File: src/rtl/ctl_seq.sv
// Microcode control sequencer: picks the next ROM address from the current word's seq field.
// Latency: ucode_addr is combinational; ctrl is the ROM word one edge after its address; WE/int_ack are registered one cycle later.
// Backpressure: rdy=0 re-presents pc_q and freezes finish, stack, WE and error flags; nmi edge detection keeps running.
//
// Ports:
//   clk, reset          single clock, asynchronous active-high reset
//   rdy, DB, cond       stall (0), opcode bus, branch condition
//   irq, nmi, I         level IRQ, edge NMI, IRQ mask
//   ucode_addr/_data    address to / word from a 1-cycle synchronous ROM
//   ctrl, sync, WE      control word, opcode-fetch strobe, registered write enable
//   finish              saved finisher index
//   int_ack, int_src    one-cycle acknowledge after a vector is issued (01 IRQ, 10 NMI)
//   err_ovf, err_unf    sticky micro-call stack overflow / underflow
module ctl_seq #(
  parameter int DW = 36,
  parameter int AW = 9,
  parameter int FW = 5,
  parameter int SD = 2,
  parameter logic [AW-1:0] RST_VEC  = 'h160,
  parameter logic [AW-1:0] IRQ_VEC  = 'h168,
  parameter logic [AW-1:0] NMI_VEC  = 'h170,
  parameter logic [AW-1:0] FIN_BASE = 'h140
) (
  input  logic          clk,
  input  logic          reset,
  input  logic          rdy,
  input  logic [7:0]    DB,
  input  logic          cond,
  input  logic          irq,
  input  logic          nmi,
  input  logic          I,
  output logic [AW-1:0] ucode_addr,
  input  logic [DW-1:0] ucode_data,
  output logic [DW-1:0] ctrl,
  output logic          sync,
  output logic          WE,
  output logic [FW-1:0] finish,
  output logic          int_ack,
  output logic [1:0]    int_src,
  output logic          err_ovf,
  output logic          err_unf
);

  localparam int CW = $clog2(SD + 1);

  localparam logic [2:0] SEQ_DECODE = 3'b000;
  localparam logic [2:0] SEQ_JUMP   = 3'b001;
  localparam logic [2:0] SEQ_FINISH = 3'b010;
  localparam logic [2:0] SEQ_JSAVE  = 3'b011;
  localparam logic [2:0] SEQ_CALL   = 3'b100;
  localparam logic [2:0] SEQ_RET    = 3'b101;
  localparam logic [2:0] SEQ_BRANCH = 3'b110;
  localparam logic [2:0] SEQ_WAIT   = 3'b111;

  typedef enum logic {ST_IDLE, ST_RUN} state_t;

  state_t                   state_q, state_d;
  logic [AW-1:0]            pc_q;
  logic [SD-1:0][AW-1:0]    stk_q;   // stk_q[0] is top of stack
  logic [CW-1:0]            cnt_q;
  logic                     nmi_q, nmi_pend_q;

  // Microcode word fields
  logic [2:0]    seq;
  logic [AW-2:0] nxt;
  logic [FW-1:0] fin;
  logic          we_n;

  assign seq  = ucode_data[DW-1:DW-3];
  assign nxt  = ucode_data[AW-2:0];
  assign fin  = ucode_data[AW+FW-2:AW-1];
  assign we_n = ucode_data[DW-4];

  logic [AW-1:0] jmp_addr, pc_inc, db_addr, fin_addr;
  assign jmp_addr = {1'b1, nxt};
  assign pc_inc   = pc_q + AW'(1);
  assign db_addr  = {{(AW-8){1'b0}}, DB};
  assign fin_addr = FIN_BASE | {{(AW-FW){1'b0}}, finish};

  logic running;
  assign running = (state_q == ST_RUN);
  assign ctrl    = running ? ucode_data : '0;

  logic decode, take_nmi, take_irq, do_push, do_pop, load_fin, ovf_set, unf_set;

  always_ff @(posedge clk or posedge reset) begin
    if (reset) state_q <= ST_IDLE;
    else       state_q <= state_d;
  end

  always_comb begin
    state_d    = ST_RUN;   // leaves idle on the first edge after reset release
    ucode_addr = RST_VEC;
    sync       = 1'b0;
    decode     = 1'b0;
    take_nmi   = 1'b0;
    take_irq   = 1'b0;
    do_push    = 1'b0;
    do_pop     = 1'b0;
    load_fin   = 1'b0;
    ovf_set    = 1'b0;
    unf_set    = 1'b0;
    if (!running) begin
      ucode_addr = RST_VEC;
    end else if (!rdy) begin
      ucode_addr = pc_q;   // re-read the same word so ucode_data stays put
    end else begin
      case (seq)
        SEQ_DECODE: decode = 1'b1;
        SEQ_JUMP:   ucode_addr = jmp_addr;
        SEQ_FINISH: ucode_addr = fin_addr;
        SEQ_JSAVE: begin
          ucode_addr = jmp_addr;
          load_fin   = 1'b1;
        end
        SEQ_CALL: begin
          ucode_addr = jmp_addr;
          if (cnt_q == CW'(SD)) ovf_set = 1'b1;
          else                  do_push = 1'b1;
        end
        SEQ_RET: begin
          if (cnt_q == '0) begin
            ucode_addr = RST_VEC;
            unf_set    = 1'b1;
          end else begin
            ucode_addr = stk_q[0];
            do_pop     = 1'b1;
          end
        end
        SEQ_BRANCH: ucode_addr = cond ? jmp_addr : pc_inc;
        default: begin
          // WAIT wakes on any pending NMI or raw irq, even when masked
          if (nmi_pend_q || irq) decode = 1'b1;
          else                   ucode_addr = pc_q;
        end
      endcase
      if (decode) begin
        sync = 1'b1;
        if (nmi_pend_q) begin
          ucode_addr = NMI_VEC;
          take_nmi   = 1'b1;
        end else if (irq && !I) begin
          ucode_addr = IRQ_VEC;
          take_irq   = 1'b1;
        end else begin
          ucode_addr = db_addr;
        end
      end
    end
  end

  always_ff @(posedge clk or posedge reset) begin
    if (reset) begin
      pc_q       <= RST_VEC;
      WE         <= 1'b0;
      finish     <= '0;
      stk_q      <= '0;
      cnt_q      <= '0;
      nmi_q      <= 1'b0;
      nmi_pend_q <= 1'b0;
      int_ack    <= 1'b0;
      int_src    <= 2'b00;
      err_ovf    <= 1'b0;
      err_unf    <= 1'b0;
    end else begin
      pc_q <= ucode_addr;
      if (running) begin
        nmi_q <= nmi;
        // a fresh edge in the take cycle wins over the clear
        nmi_pend_q <= (nmi & ~nmi_q) | (nmi_pend_q & ~take_nmi);
        int_ack    <= take_nmi | take_irq;
        int_src    <= {take_nmi, take_irq};
        if (rdy) begin
          WE <= we_n;
          if (load_fin) finish <= fin;
          if (ovf_set)  err_ovf <= 1'b1;
          if (unf_set)  err_unf <= 1'b1;
          if (do_push) begin
            for (int k = SD - 1; k > 0; k--) stk_q[k] <= stk_q[k-1];
            stk_q[0] <= pc_inc;
            cnt_q    <= cnt_q + CW'(1);
          end else if (do_pop) begin
            for (int k = 0; k < SD - 1; k++) stk_q[k] <= stk_q[k+1];
            cnt_q <= cnt_q - CW'(1);
          end
        end
      end
    end
  end

endmodule

File: config.mk
export PLATFORM = asap7
export DESIGN_NAME = ctl_seq
export DESIGN_NICKNAME = d
export VERILOG_FILES = /design/src/rtl/ctl_seq.sv
export SDC_FILE = /design/constraint.sdc
export NUM_CORES = 1
export LEC_CHECK = 0
export ABC_AREA = 0
export BUFFER_PORTS_ARGS = -buffer_cell BUFx2_ASAP7_75t_R
export CAP_MARGIN = 20
export CORE_ASPECT_RATIO = 1.4
export CORE_MARGIN = 1
export CORE_UTILIZATION = 53
export CORNER = WC
export DETAILED_ROUTE_END_ITERATION = 6
export HOLD_SLACK_MARGIN = 6.0
export PLACE_DENSITY = 0.9
export SYNTH_ARGS = -nofsm -noshare
export SYNTH_HDL_FRONTEND = slang
export SYNTH_SLANG_ARGS = --single-unit
export TNS_END_PERCENT = 10
File: constraint.sdc
# times in ps, capacitances in fF
create_clock -name clk -period 780 [get_ports clk]
set_clock_uncertainty 20 [all_clocks]
set_input_delay 195 -clock clk [delete_from_list [all_inputs] [get_ports clk]]
set_output_delay 195 -clock clk [all_outputs]
set_load 5 [all_outputs]
File: asap7_excerpts/config.mk
# From asap7/config.mk (excerpt)
# A value set with ?= is a default, which the design's own settings replace.
export DONT_USE_CELLS          = *x1p*_ASAP7* *xp*_ASAP7*
export DONT_USE_CELLS          += SDF* ICG*
export MIN_ROUTING_LAYER       ?= M2
export MIN_CLK_ROUTING_LAYER   ?= M4
export MAX_ROUTING_LAYER       ?= M7
File: asap7_excerpts/tech.lef
# From asap7/lef/asap7_tech_1x_201209.lef (excerpt)
LAYER M1
  TYPE ROUTING ;
  DIRECTION VERTICAL ;
  PITCH 0.036 ;
  WIDTH 0.018 ;
END M1
LAYER M2
  TYPE ROUTING ;
  DIRECTION HORIZONTAL ;
  WIDTH 0.018 ;
  PITCH 0.045 0.036 ;
END M2
LAYER M3
  TYPE ROUTING ;
  DIRECTION VERTICAL ;
  PITCH 0.036 ;
  WIDTH 0.018 ;
END M3
LAYER M4
  TYPE ROUTING ;
  DIRECTION HORIZONTAL ;
  PITCH 0.048 ;
  WIDTH 0.024 ;
END M4
LAYER M5
  TYPE ROUTING ;
  DIRECTION VERTICAL ;
  PITCH 0.048 ;
  WIDTH 0.024 ;
END M5
LAYER M6
  TYPE ROUTING ;
  DIRECTION HORIZONTAL ;
  PITCH 0.064 ;
  WIDTH 0.032 ;
END M6
LAYER M7
  TYPE ROUTING ;
  DIRECTION VERTICAL ;
  PITCH 0.064 ;
  WIDTH 0.032 ;
  TYPE ROUTING ;
  DIRECTION VERTICAL ;
END M7
# From asap7/lef/asap7sc7p5t_28_R_1x_220121a.lef (excerpt)
SITE asap7sc7p5t
  CLASS CORE ;
  SIZE 0.054 BY 0.270 ;
END asap7sc7p5t
File: asap7_excerpts/setRC.tcl
# From asap7/setRC.tcl (excerpt)
# Resistance in kohm and capacitance in fF, per um of wire. Final timing uses extracted values instead.
set_layer_rc -layer M2 -resistance 4.62311E-02 -capacitance 1.84542E-01
set_layer_rc -layer M3 -resistance 3.63251E-02 -capacitance 1.53955E-01
set_layer_rc -layer M4 -resistance 2.03083E-02 -capacitance 1.89434E-01
set_layer_rc -layer M5 -resistance 1.93005E-02 -capacitance 1.71593E-01
set_layer_rc -layer M6 -resistance 1.18619E-02 -capacitance 1.76146E-01
set_layer_rc -layer M7 -resistance 1.25311E-02 -capacitance 1.47030E-01
set_wire_rc -signal -resistance 3.23151E-02 -capacitance 1.73323E-01
set_wire_rc -clock -resistance 5.13971E-02 -capacitance 1.44549E-01
File: asap7_excerpts/cells.lib
/* Parts of the Liberty data used for synthesis and timing (excerpt, values as in the source). It
   holds, for a selection of cell families, the type with the most total area after synthesis of run
   1. Some cells of the worst setup path after synthesis of run 1 are included. Some of that path's
   arcs have their delay table, in full. Where several tables fit an arc's edges, the slowest sets
   its delay; tables that set no delay on this path are left out. Units and nominal conditions, the
   same in each file, are given once. Everything else is left out. */
/* asap7/lib/NLDM/asap7sc7p5t_AO_RVT_SS_nldm_211120.lib.gz */
library (asap7sc7p5t_AO_RVT_SS_nldm_211120) {
  delay_model : table_lookup;
  capacitive_load_unit (1,ff);
  leakage_power_unit : "1pW";
  time_unit : "1ps";
  voltage_unit : "1V";
  nom_temperature : 100;
  nom_voltage : 0.63;
  operating_conditions (PVT_0P63V_100C) {
    process : 1;
    temperature : 100;
    voltage : 0.63;
  }
  lu_table_template (delay_template_7x7_x1) {
    variable_1 : input_net_transition;
    variable_2 : total_output_net_capacitance;
  }
  cell (AO32x1_ASAP7_75t_R) {
    area : 0.11664;
    pin (Y) {
      direction : output;
      function : "(A1 * A2 * A3) + (B1 * B2)";
      timing () {
        related_pin : "A3";
        timing_sense : positive_unate;
        timing_type : combinational;
        when : "(A1 * A2 * B1 * !B2)";
        cell_fall (delay_template_7x7_x1) {
          index_1 ("5, 10, 20, 40, 80, 160, 320");
          index_2 ("0.72, 1.44, 2.88, 5.76, 11.52, 23.04, 46.08");
          values ( \
            "44.4939, 49.8004, 58.4965, 73.722, 102.257, 158.285, 269.835", \
            "45.9461, 51.251, 59.9809, 75.2034, 103.741, 159.765, 271.318", \
            "48.4796, 53.771, 62.5539, 77.7741, 106.299, 162.331, 273.888", \
            "53.504, 58.8017, 67.57, 82.8114, 111.348, 167.387, 278.94", \
            "62.8079, 68.22, 76.9669, 92.2749, 120.799, 176.807, 288.352", \
            "76.1935, 81.9208, 91.1528, 106.802, 135.668, 191.775, 303.288", \
            "96.0535, 102.379, 112.27, 128.566, 157.689, 214.072, 325.856" \
          );
        }
      }
    }
    pin (A1) {
      direction : input;
      capacitance : 0.466978;
    }
    pin (A2) {
      direction : input;
      capacitance : 0.382854;
    }
    pin (A3) {
      direction : input;
      capacitance : 0.431154;
    }
    pin (B1) {
      direction : input;
      capacitance : 0.415392;
    }
    pin (B2) {
      direction : input;
      capacitance : 0.373094;
    }
  }
}
/* asap7/lib/NLDM/asap7sc7p5t_INVBUF_RVT_SS_nldm_220122.lib.gz */
library (asap7sc7p5t_INVBUF_RVT_SS_nldm_211120) {
  lu_table_template (delay_template_7x7_x1) {
    variable_1 : input_net_transition;
    variable_2 : total_output_net_capacitance;
  }
  cell (BUFx6f_ASAP7_75t_R) {
    area : 0.1458;
    pin (Y) {
      direction : output;
      function : "A";
      timing () {
        related_pin : "A";
        timing_sense : positive_unate;
        timing_type : combinational;
        cell_rise (delay_template_7x7_x1) {
          index_1 ("5, 10, 20, 40, 80, 160, 320");
          index_2 ("2.88, 5.76, 11.52, 23.04, 46.08, 92.16, 184.32");
          values ( \
            "20.5335, 24.3213, 31.0418, 43.7513, 68.6791, 118.332, 217.476", \
            "22.4354, 26.2877, 32.9521, 45.683, 70.6435, 120.283, 219.439", \
            "26.0903, 29.8465, 36.5101, 49.2132, 74.2049, 123.891, 223.056", \
            "32.6793, 36.4116, 43.1712, 55.8653, 80.8319, 130.511, 229.672", \
            "41.9632, 45.89, 52.7456, 65.4894, 90.5078, 140.126, 239.295", \
            "55.0518, 59.2984, 66.3618, 79.146, 104.113, 153.693, 252.871", \
            "72.2747, 77.3622, 84.9622, 97.9026, 122.668, 172.183, 271.924" \
          );
        }
      }
    }
    pin (A) {
      direction : input;
      capacitance : 1.11924;
    }
  }
  cell (INVx1_ASAP7_75t_R) {
    area : 0.04374;
    leakage_power () {
      value : 707.158;
    }
    pin (Y) {
      direction : output;
      function : "!A";
    }
    pin (A) {
      direction : input;
      capacitance : 0.578766;
    }
  }
}
/* asap7/lib/NLDM/asap7sc7p5t_OA_RVT_SS_nldm_211120.lib.gz */
library (asap7sc7p5t_OA_RVT_SS_nldm_211120) {
  lu_table_template (delay_template_7x7_x1) {
    variable_1 : input_net_transition;
    variable_2 : total_output_net_capacitance;
  }
  cell (OA211x2_ASAP7_75t_R) {
    area : 0.11664;
    pin (Y) {
      direction : output;
      function : "(A1 * B * C) + (A2 * B * C)";
      timing () {
        related_pin : "C";
        timing_sense : positive_unate;
        timing_type : combinational;
        when : "(A1 * A2 * B)";
        cell_fall (delay_template_7x7_x1) {
          index_1 ("5, 10, 20, 40, 80, 160, 320");
          index_2 ("1.44, 2.88, 5.76, 11.52, 23.04, 46.08, 92.16");
          values ( \
            "55.3076, 61.622, 71.4805, 87.7391, 116.997, 173.55, 285.534", \
            "56.8892, 63.1709, 73.0247, 89.2667, 118.586, 175.052, 287.016", \
            "60.2558, 66.5479, 76.3532, 92.6877, 122.004, 178.452, 290.452", \
            "67.6786, 73.9354, 83.786, 100.105, 129.462, 185.945, 297.911", \
            "82.7357, 88.9136, 98.7675, 115.105, 144.441, 200.895, 312.886", \
            "109.168, 115.834, 126.065, 142.508, 171.878, 228.248, 340.224", \
            "146.833, 154.321, 165.662, 183.218, 213.314, 269.73, 381.673" \
          );
        }
      }
    }
    pin (A1) {
      direction : input;
      capacitance : 0.452518;
    }
    pin (A2) {
      direction : input;
      capacitance : 0.481403;
    }
    pin (B) {
      direction : input;
      capacitance : 0.364942;
    }
    pin (C) {
      direction : input;
      capacitance : 0.375156;
    }
  }
  cell (OA21x2_ASAP7_75t_R) {
    area : 0.10206;
    leakage_power () {
      value : 2495.68;
    }
    pin (Y) {
      direction : output;
      function : "(A1 * B) + (A2 * B)";
    }
    pin (A1) {
      direction : input;
      capacitance : 0.513005;
    }
    pin (A2) {
      direction : input;
      capacitance : 0.542924;
    }
    pin (B) {
      direction : input;
      capacitance : 0.531608;
    }
  }
}
/* asap7/lib/NLDM/asap7sc7p5t_SEQ_RVT_SS_nldm_220123.lib */
library (asap7sc7p5t_SEQ_RVT_SS_nldm_220123) {
  cell (DFFASRHQNx1_ASAP7_75t_R) {
    area : 0.37908;
    leakage_power () {
      value : 4004.39;
    }
    pin (QN) {
      direction : output;
      function : "IQN";
    }
    pin (CLK) {
      direction : input;
      capacitance : 0.433982;
    }
    pin (D) {
      direction : input;
      capacitance : 0.527811;
    }
    pin (RESETN) {
      direction : input;
      capacitance : 0.704025;
    }
    pin (SETN) {
      direction : input;
      capacitance : 1.02641;
    }
    ff (IQN,IQNN) {
      clear : "!SETN";
      clocked_on : "CLK";
      next_state : "!D";
      preset : "!RESETN";
    }
  }
}
/* asap7/lib/NLDM/asap7sc7p5t_SIMPLE_RVT_SS_nldm_211120.lib.gz */
library (asap7sc7p5t_SIMPLE_RVT_SS_nldm_211120) {
  cell (AND2x2_ASAP7_75t_R) {
    area : 0.08748;
    leakage_power () {
      value : 2258.46;
    }
    pin (Y) {
      direction : output;
      function : "(A * B)";
    }
    pin (A) {
      direction : input;
      capacitance : 0.447496;
    }
    pin (B) {
      direction : input;
      capacitance : 0.490388;
    }
  }
  cell (NAND2x1_ASAP7_75t_R) {
    area : 0.08748;
    leakage_power () {
      value : 1019.9;
    }
    pin (Y) {
      direction : output;
      function : "(!A) + (!B)";
    }
    pin (A) {
      direction : input;
      capacitance : 0.924899;
    }
    pin (B) {
      direction : input;
      capacitance : 0.924444;
    }
  }
}
---- Use of the excerpt's cells after synthesis of run 1 ----
cells by type
  library cell                   number  total area (µm²)
  DFFASRHQNx1                    43      16.300
  AND2x2                         50      4.374
  OA21x2                         29      2.960
  NAND2x1                        29      2.537
  INVx1                          43      1.881
  OA211x2                        13      1.516
  AO32x1                         12      1.400
  BUFx6f                         4       0.583
  types not in the excerpt (32)  116     12.101
  all cells                      339     43.653

---- Slew, load and delay along the worst setup path after synthesis of run 1 ----
No wires, ideal clock.
launch
  path type ............................... input -> output
  arrival at the input port ............... 195.0 ps
arcs
  library cell  arc      transitions   input slew (ps)  fanout  load (fF)  arc delay (ps)  output arrival (ps)
  BUFx6f        A to Y   rise to rise  0.0              10      7.02       23.8            218.8
  INVx3         A to Y   rise to fall  22.8             6       2.65       14.6            233.4
  OA211x2       C to Y   fall to fall  14.5             5       2.48       63.0            296.4
  AO22x1        B1 to Y  fall to fall  29.9             1       0.52       43.2            339.6
  OR4x1         D to Y   fall to fall  15.9             1       0.43       56.4            396.0
  AO32x1        A3 to Y  fall to fall  19.3             1       0.59       47.3            443.3
  BUFx3         A to Y   fall to fall  17.4             2       5.52       37.7            481.0
end of the path
  arrival time ............................ 481.0 ps
  required time ........................... 565.0 ps
  path slack .............................. 84.0 ps

==> results.toml, run 1 <==
[timing]
min_period_ps = 775
relSlewSlack_pct = 22.6
rsz0062_at_grt = "no"
tns_ps = 0
fmax_mhz = 1290
post-route-period-util_pct = 99.3
setup_violations = 0
fin_ws_ps = 5.32
slew_viol_final = 0
worstMarginPinSlew_ps = 248
hold_violations = 0

[route]
wl_per_cell_um = 1.94
viasPerCell = 6.58
ant_nets = 0
route.detailed.drc = 0
routed_wl_um = 1090
firstDrtPassIters = 4
num_vias = 3702
drtIter0Drc = 77

[place]
io_buffer_count = 107
dpl_cell_area_um2 = 54.2
hpwlAfterDp_um = 910
place_congestion = 0.620
pre_cts_slack_ps = 20.3
dp_cells = 553

[cells_and_area]
mostFrequentLayoutCell = "BUFx2"
final_nets = 535
seqCellArea_um2 = 16.3
finish.instance_area_um2 = 55.0
multiInputGateArea_um2 = 23.2
final_cell_mix = "124 x BUFx2, 50 x AND2x2, 44 x TIEHIx1"
instances_no_fill = 563
drive_above_1_share_pct = 51.3
synthToLayoutAreaGrowth_pct = 26.1
antenna_cells = 0
fillers = 439

[synthesis]
synthAdderAreaFrac_pct = 0
synth_compound_area_share_pct = 23.2
synth_xor_area_share_pct = 2.97
netlist_area_um2 = 43.7
postSynth.asyncResetShare_pct = 100
syn_area_per_cell_um2 = 0.129
synth-simple-area-share_pct = 26.8
yosysUniqueCellTypes = 40
synth_seq_area_share_pct = 37.3
synth_warnings = 1
synth_top_flop_cell = "DFFASRHQNx1"
synth_comb_area_leader = "simple AND/OR/NAND/NOR gates"
synth.ff_latch_count = 43
postSynthCellCount = 339

[setup_path]
path_cells = "OR4x2 -> OR3x2 -> AND3x1 -> OR4x1 -> AO21x2 -> BUFx2"
r2r_end = "stk_q[7]"
r2r_cells = 5
cp_slowest_stage_delay_ps = 127
crit_path_end_kind = "primary output"
cp_slowest_cell = "DFFASRHQNx1"
reg2reg_from = "running"
cp_max_fo = 6
cp.arrival_ps = 560
rrSetupSlack_ps = 228
crit_type = "reg -> out"
worstPathRequired_ps = 565
crit_path_end = "ucode_addr[7]"
worstSetupStartpointType = "flop"
critPathLaunch = "pc_q[2]"

[floorplan]
io_pins = 108
die_w_um = 9.67
core-area_um2 = 80.2
die_height_um = 12.7
row_count = 39
die_area_um2 = 123
initial_utilization_pct = 54.4

[pwr]
p_per_area_nw_per_um2 = 3500
leakagePower_nw = 568
peakVddDrop_v = 0.00140

[clocking]
cts_tree = "done"
cts-root-buf = "BUFx2"
clock-sinks = 43
clk_path_buf_depth = 2
clk_latency_ps = 85
clkTransAtPathRegs_ps = 60
htreeDepth = 2
cts_inserted_buffers = 5

[outcome]
status = "finished clean"

[run]
maxCapViolations = 0

[grt]
grt_usage_pct = 11.0
grt_max_degree = 25
first_global_vias = 3590
gr-total-overflow = 0
grt_first_pass_wirelength_um = 1690

[hold_path]
hold_class = "reg -> reg"
-- critical path, delay by kind of cell, from the launching register on --
kind	cells	cell delay, ps
DFF	1	127
buffers and inverters	1	43
AOI/OAI and AO/OA	1	43
and+or+nand+nor	4	261
-- synthesized netlist by cell type (9+ instances only) --
library cell	n	area (um^2)
AND2x2	50	4.37
DFFASRHQNx1	43	16.3
INVx1	43	1.88
NAND2x1	29	2.54
OA21x2	29	2.96
BUFx2	13	0.948
OA211x2	13	1.52
AO32x1	12	1.40
NOR2x1	11	0.962
AND3x1	9	0.787
AO21x1	9	0.787
AO21x2	9	0.919
OR4x1	9	0.919
-- flip-flops by register name (all words and copies together) (netlist names) --
register	cells
int_ack	1
finish	5
nmi_pend_q	1
int_src	2
cnt_q	2
pc_q	9
running	1
stk_q	18
nmi_q	1
err_ovf	1
WE	1
err_unf	1
-- area by class of cell --
| cell class | count | area share (%) |
|---|---|---|
| clock buffers | 8 | 1.30 |
| inverters | 45 | 3.71 |
| multi-input cells | 227 | 42.1 |
| flip-flops and latches | 43 | 29.6 |
| well taps | 78 | 4.13 |
| tie cells | 44 | 3.50 |
| repair buffers | 118 | 15.7 |
-- cell families (layout without fill, tap and decap cells) --
kind of cell | after synthesis | count (layout)
AOI/OAI and AO/OA | 90 | 90
xor gates and xnor gates | 8 | 8
buffers and inverters | 68 | 171
DFF | 43 | 43
other | 1 | 44
and+or+nand+nor | 129 | 129
-- report_power, final --
| part | leakage [nW] | total [W] | switching (W) | internal, W |
|---|---|---|---|---|
| clock network | 10.8 | 0.0000274 | 0.0000161 | 0.0000113 |
| registers | 106 | 0.0000832 | 0.0000144 | 0.0000686 |
| logic | 451 | 0.0000818 | 0.0000394 | 0.0000420 |
| total | 568 | 0.000192 | 0.0000699 | 0.000122 |
-- how the worst min path moves through the flow --
stage,cells past startpoint,end,slack [ps],start
floorplan,1,err_unf,58,err_unf
global placement,1,err_unf,61,err_unf
detailed placement,1,err_unf,61,err_unf
CTS,1,err_unf,60,err_unf
global route,1,err_unf,65,err_unf
finish,1,err_unf,59,err_unf
-- stage by stage --
step	hold slack [ps]	utilization, %	total power [W]
after global placement	61.0	67.6	0.000163
after floorplan	57.6	-	0.000149
after global routing	64.7	68.6	0.000198
final	59.1	68.6	0.000192
after detailed placement	61.0	67.6	0.000165
after CTS	60.2	68.4	0.000191
-- routing by layer --
| layer | up-vias | routed length, um | track usage [%] |
|---|---|---|---|
| M4 | 65 | 125 | 3.89 |
| M3 | 308 | 576 | 23.9 |
| M6 | 0 | 0 | 0 |
| M5 | 0 | 62 | 4.60 |
| M1 | 1388 | - | - |
| M7 | - | 0 | 0 |
| M2 | 1941 | 325 | 21.1 |
-- timing repair --
action | in CTS | in global routing
endpoints found under the setup margin | 0 | 1
setup buffers | 0 | 2
hold buffers | 0 | 0
gates resized for setup | 0 | 0
No activity file was read; power rests on OpenSTA's default activity.
==> run 2: changes to the inputs <==
- CORE_ASPECT_RATIO: 1.4 -> 1.5
- MAX_ROUTING_LAYER: default -> M5
==> run 2 against run 1 <==
Effect of this change: sequential power hardly changed; global-route usage is 2.9 points higher; die area is 0.19% higher; worst setup slack better by 7.1 ps; final area is 0.72% higher; via count is 1.0% higher; clock-buffer cell count stayed put; maximum frequency is 0.93% higher; critical path depth is 1 higher; flip-flop and latch count stayed put; wire length is 0.64% lower; critical path type is now in -> out.
==> results.toml, run 2 (synthesized netlist as in run 1, its figures left out) <==
[cells_and_area]
synthToLayoutAreaGrowth_pct = 27.0
mostFrequentLayoutCell = "BUFx2"
drive_above_1_share_pct = 51.3
regMostFlops = "stk_q"
instances_no_fill = 565
final_cell_mix = "116 x BUFx2, 50 x AND2x2, 44 x TIEHIx1"
final_nets = 535
largest_reg_flops = 18
antenna_cells = 0
reg_top3 = "stk_q: 18 flops, pc_q: 9 flops, finish: 5 flops"

[setup_path]
crit_type = "in -> out"
worstSetupStartpointType = "primary input"
cp.arrival_ps = 553
crit_path_end_kind = "primary output"
cp_max_fo = 8
worstPathRequired_ps = 565

[timing]
setup_violations = 0
relSlewSlack_pct = 21.8
fmax_mhz = 1300
post-route-period-util_pct = 98.4
rsz0062_at_grt = "no"
min_period_ps = 768
tns_ps = 0
slew_viol_final = 0
worstMarginPinSlew_ps = 250
hold_violations = 0

[pwr]
pwr-share-seq_pct = 42.0
leakagePower_nw = 577
internal-power_w = 0.000128
switching_share_pct = 35.3
p_comb_share_pct = 41.5
p_sw_w = 0.0000699
p_per_area_nw_per_um2 = 3580
power_frac_clock_pct = 16.6
peakVddDrop_v = 0.00168

[place]
place_congestion = 0.605
hpwlAfterDp_um = 888
dp_cells = 555
io_buffer_count = 107

[floorplan]
die_area_um2 = 123
row_count = 40
core-area_um2 = 79.3
io_pins = 108
initial_utilization_pct = 55.0
die_height_um = 13.1
die_w_um = 9.41

[outcome]
status = "finished clean"

[route]
ant_nets = 0
route.detailed.drc = 0
firstDrtPassIters = 3
drtIter0Drc = 88
num_vias = 3739
routed_wl_um = 1080
viasPerCell = 6.62
wl_per_cell_um = 1.92

[clocking]
cts_inserted_buffers = 5
cts_tree = "done"
htreeDepth = 2
clk_path_buf_depth = 2
clkTransAtPathRegs_ps = 35
clk_latency_ps = 84
ctsResizeCount = 0
cts-root-buf = "BUFx4"
clock-sinks = 43

[grt]
grt_max_degree = 33
grt_usage_pct = 13.9
gr-total-overflow = 0
grt_first_pass_wirelength_um = 1680
first_global_vias = 3665

[hold_path]
hold_class = "reg -> reg"

[run]
maxCapViolations = 0
run 2: changes by cell type in the layout (fill, tap and decap cells not counted):
cell / before / now
BUFx5: 0 / 1
BUFx10: 1 / 0
BUFx4: 0 / 5
BUFx6f: 0 / 1
BUFx8: 0 / 2
BUFx2: 124 / 116
run 2: worst max-delay path: stages:
cell and delay (ps):
BUFx2 46, INVx3 26, OA211x2 71, OA21x2 41, OR5x1 73, AO221x1 52
BUFx2 46
run 2: path summary, 6_finish.rpt:
kind                                      end            from  slack, ps  cells past startpoint
worst min-delay path                  err_unf         err_unf         60                      1
worst max-delay path            ucode_addr[5]  ucode_data[33]         12                      7
min in group asynchronous            stk_q[8]           reset        142                      2
max in group asynchronous            stk_q[7]           reset        454                      3
worst max register to register      stk_q[13]         running        242                      6
worst min register to register        err_unf         err_unf         60                      1
run 2: timing repair:
action,in CTS,in global routing
setup endpoints to repair,0,1
setup buffers,0,2
hold buffers,0,0
run 2: cell type report:
class	count	area [um^2]
Inverter	45	2.04
Fill cell	436	23.9
Sequential cell	43	16.3
Tie cell	44	1.92
Multi-Input combinational cell	227	23.2
Clock buffer	8	0.933
Tap cell	80	2.33
Timing Repair Buffer	118	8.73
run 2: through the flow:
stage / area, um^2 / utilization (%) / hold WS [ps] / setup slack (ps) / power [W]
after global routing: 55.4 / 69.9 / 62.5 / 1.06 / 0.000204
final: 55.4 / 69.9 / 59.6 / 12.4 / 0.000198
after detailed placement: 54.3 / 68.5 / 60.6 / 17.3 / 0.000166
after global placement: 54.3 / 68.5 / 60.7 / 19.3 / 0.000164
after CTS: 55.3 / 69.7 / 60.6 / 9.79 / 0.000198
after floorplan: 45.5 / - / 57.6 / 84.0 / 0.000149
run 2: per-layer routing:
metal / track usage [%] / up-vias / wire length, um
M2: 19.7 / 1974 / 329
M7: - / - / 0
M5: 5.24 / 0 / 67
M4: 3.27 / 78 / 111
M6: - / 0 / 0
M1: - / 1388 / -
M3: 23.6 / 299 / 575
run 2: power groups by stage:
stage	clock [W]	combinational [W]	sequential, W
floorplan	0	0.0000668	0.0000819
global placement	0	0.0000798	0.0000839
detailed placement	0	0.0000814	0.0000844
CTS	0.0000327	0.0000816	0.0000832
global route	0.0000345	0.0000852	0.0000843
finish	0.0000328	0.0000822	0.0000832
==> run 3: changes to the inputs <==
- CORE_UTILIZATION: 53 -> 35
- PLACE_DENSITY: 0.9 -> default
==> run 3 against run 2 <==
Effect of this change: worst hold slack gained 2.8 ps; combinational power shrank 0.6%; final area grew 0.55%; wire length grew 6.4%; highest routed layer unchanged; global-route usage shrank 3.2 points; sequential share of layout area shrank 0.16 points.
==> results.toml, run 3 (synthesized netlist as in run 1, its figures left out) <==
[setup_path]
worstSetupStartpointType = "primary input"
cp_slowest_stage_delay_ps = 60
cp_slowest_cell = "OR4x1"
cp_max_fo = 10
crit_type = "in -> out"
critPathBufInv = 3
path_cells = "BUFx2 -> INVx1 -> AND2x2 -> AO32x1 -> OR4x1 -> AO32x1 -> BUFx2"
cp.arrival_ps = 554
cpLargestDelayFamily = "buffers and inverters"
crit_path_end_kind = "primary output"
worstPathRequired_ps = 565

[pwr]
internal-power_w = 0.000121
power_frac_clock_pct = 14.0
peakVddDrop_v = 0.000857
leakagePower_nw = 570
p_comb_share_pct = 42.6
pwr-share-seq_pct = 43.4
p_per_area_nw_per_um2 = 3440
switching_share_pct = 36.4
p_sw_w = 0.0000696

[cells_and_area]
drive_above_1_share_pct = 51.3
antenna_cells = 0
seqCellArea_um2 = 16.3
final_cell_mix = "118 x BUFx2, 50 x AND2x2, 44 x TIEHIx1"
synthToLayoutAreaGrowth_pct = 27.7
multiInputGateArea_um2 = 23.2
mostFrequentLayoutCell = "BUFx2"
fillers = 690
regMostFlops = "stk_q"
largest_reg_flops = 18
final_nets = 536
reg_top3 = "stk_q: 18 flops, pc_q: 9 flops, finish: 5 flops"

[clocking]
clock-sinks = 43
cts_tree = "done"
clk_latency_ps = 84
clkTransAtPathRegs_ps = 33
ctsResizeCount = 0
cts_setup_buffers = 0
htreeDepth = 2
ctsHoldBuffers = 0
clk_path_buf_depth = 2
cts-root-buf = "BUFx4"
cts_inserted_buffers = 5

[floorplan]
core-area_um2 = 122
io_pins = 108
die_area_um2 = 174
initial_utilization_pct = 35.6
row_count = 50
die_height_um = 15.7
die_w_um = 11.1

[place]
pre_cts_slack_ps = 14.5
io_buffer_count = 107
place_congestion = 0.600
hpwlAfterDp_um = 949

[outcome]
status = "finished clean"

[timing]
tns_ps = 0
rsz0062_at_grt = "no"
relSlewSlack_pct = 20.8
setup_violations = 0
min_period_ps = 769
fin_ws_ps = 11.4
post-route-period-util_pct = 98.5
fmax_mhz = 1300
worstMarginPinSlew_ps = 253
slew_viol_final = 0
hold_violations = 0

[route]
routed_wl_um = 1150
wl_m4_um = 101
m2Wirelength_um = 391
wl_per_cell_um = 1.97
num_vias = 3586
drtIter0Drc = 87
dr_wl_m3_um = 597
ant_nets = 0
firstDrtPassIters = 3
route.detailed.drc = 0
viasPerCell = 6.13

[grt]
first_global_vias = 3562
gr-total-overflow = 0
grt_first_pass_wirelength_um = 1800
grt_max_degree = 42
grt_usage_pct = 10.7

[run]
maxCapViolations = 0

[hold_path]
hold_class = "reg -> reg"
[run 3: cell types whose count changed in the layout (fill, tap and decap cells not counted)]
cell / delta
BUFx2: +2
BUFx8: -2
BUFx6f: -1
INVx3: +1
[run 3: final cells by class]
class	instances	share of cell area [%]
clock inverter	1	0.131
tap	100	5.23
multi-input combinational	227	41.5
clock buffer	6	1.05
tie	44	3.45
inverter	45	3.66
sequential	43	29.3
timing repair buffer	119	15.7
[run 3: path summary, 6_finish.rpt]
path | start | end | slack [ps] | cells after the start
worst max-delay path | ucode_data[35] | ucode_addr[3] | 11 | 7
worst min-delay path | err_unf | err_unf | 62 | 1
worst max register to register | running | stk_q[10] | 191 | 6
worst min register to register | err_unf | err_unf | 62 | 1
max in group asynchronous | reset | stk_q[1] | 459 | 3
min in group asynchronous | reset | finish[1] | 123 | 2
[run 3: metal layers]
metal	share of wire [%]	global-route usage (%)	vias up
M7	0	-	-
M6	0	-	0
M5	5.5	3.29	0
M4	8.8	3.08	48
M3	52	17.8	227
M2	34	15.7	1922
M1	-	-	1389
[run 3: through the flow]
step                instance area [um^2]  cells  utilization (%)  hold slack [ps]  total power (W)
floorplan                           45.5    382                -             57.6         0.000149
global placement                    55.1    578             45.0             62.5         0.000165
detailed placement                  55.1    578             45.0             61.9         0.000166
CTS                                 55.7    585             45.5             62.3         0.000192
global route                        55.7    585             45.5             63.6         0.000199
finish                              55.7    585             45.5             62.4         0.000192
[run 3: power by group through the flow]
stage               clock network, W  logic (W)  registers, W
detailed placement                 0  0.0000815     0.0000844
global placement                   0  0.0000809     0.0000843
CTS                        0.0000275  0.0000819     0.0000831
floorplan                          0  0.0000668     0.0000819
global route               0.0000288  0.0000858     0.0000844
finish                     0.0000268  0.0000817     0.0000831
[run 3: worst reg2reg max path, stage by stage, from the launching register on]
cell,delay [ps]
DFFASRHQNx1,158
INVx2,28
BUFx5,63
AND4x1,93
OA21x2,86
BUFx3,70
OA21x2,43
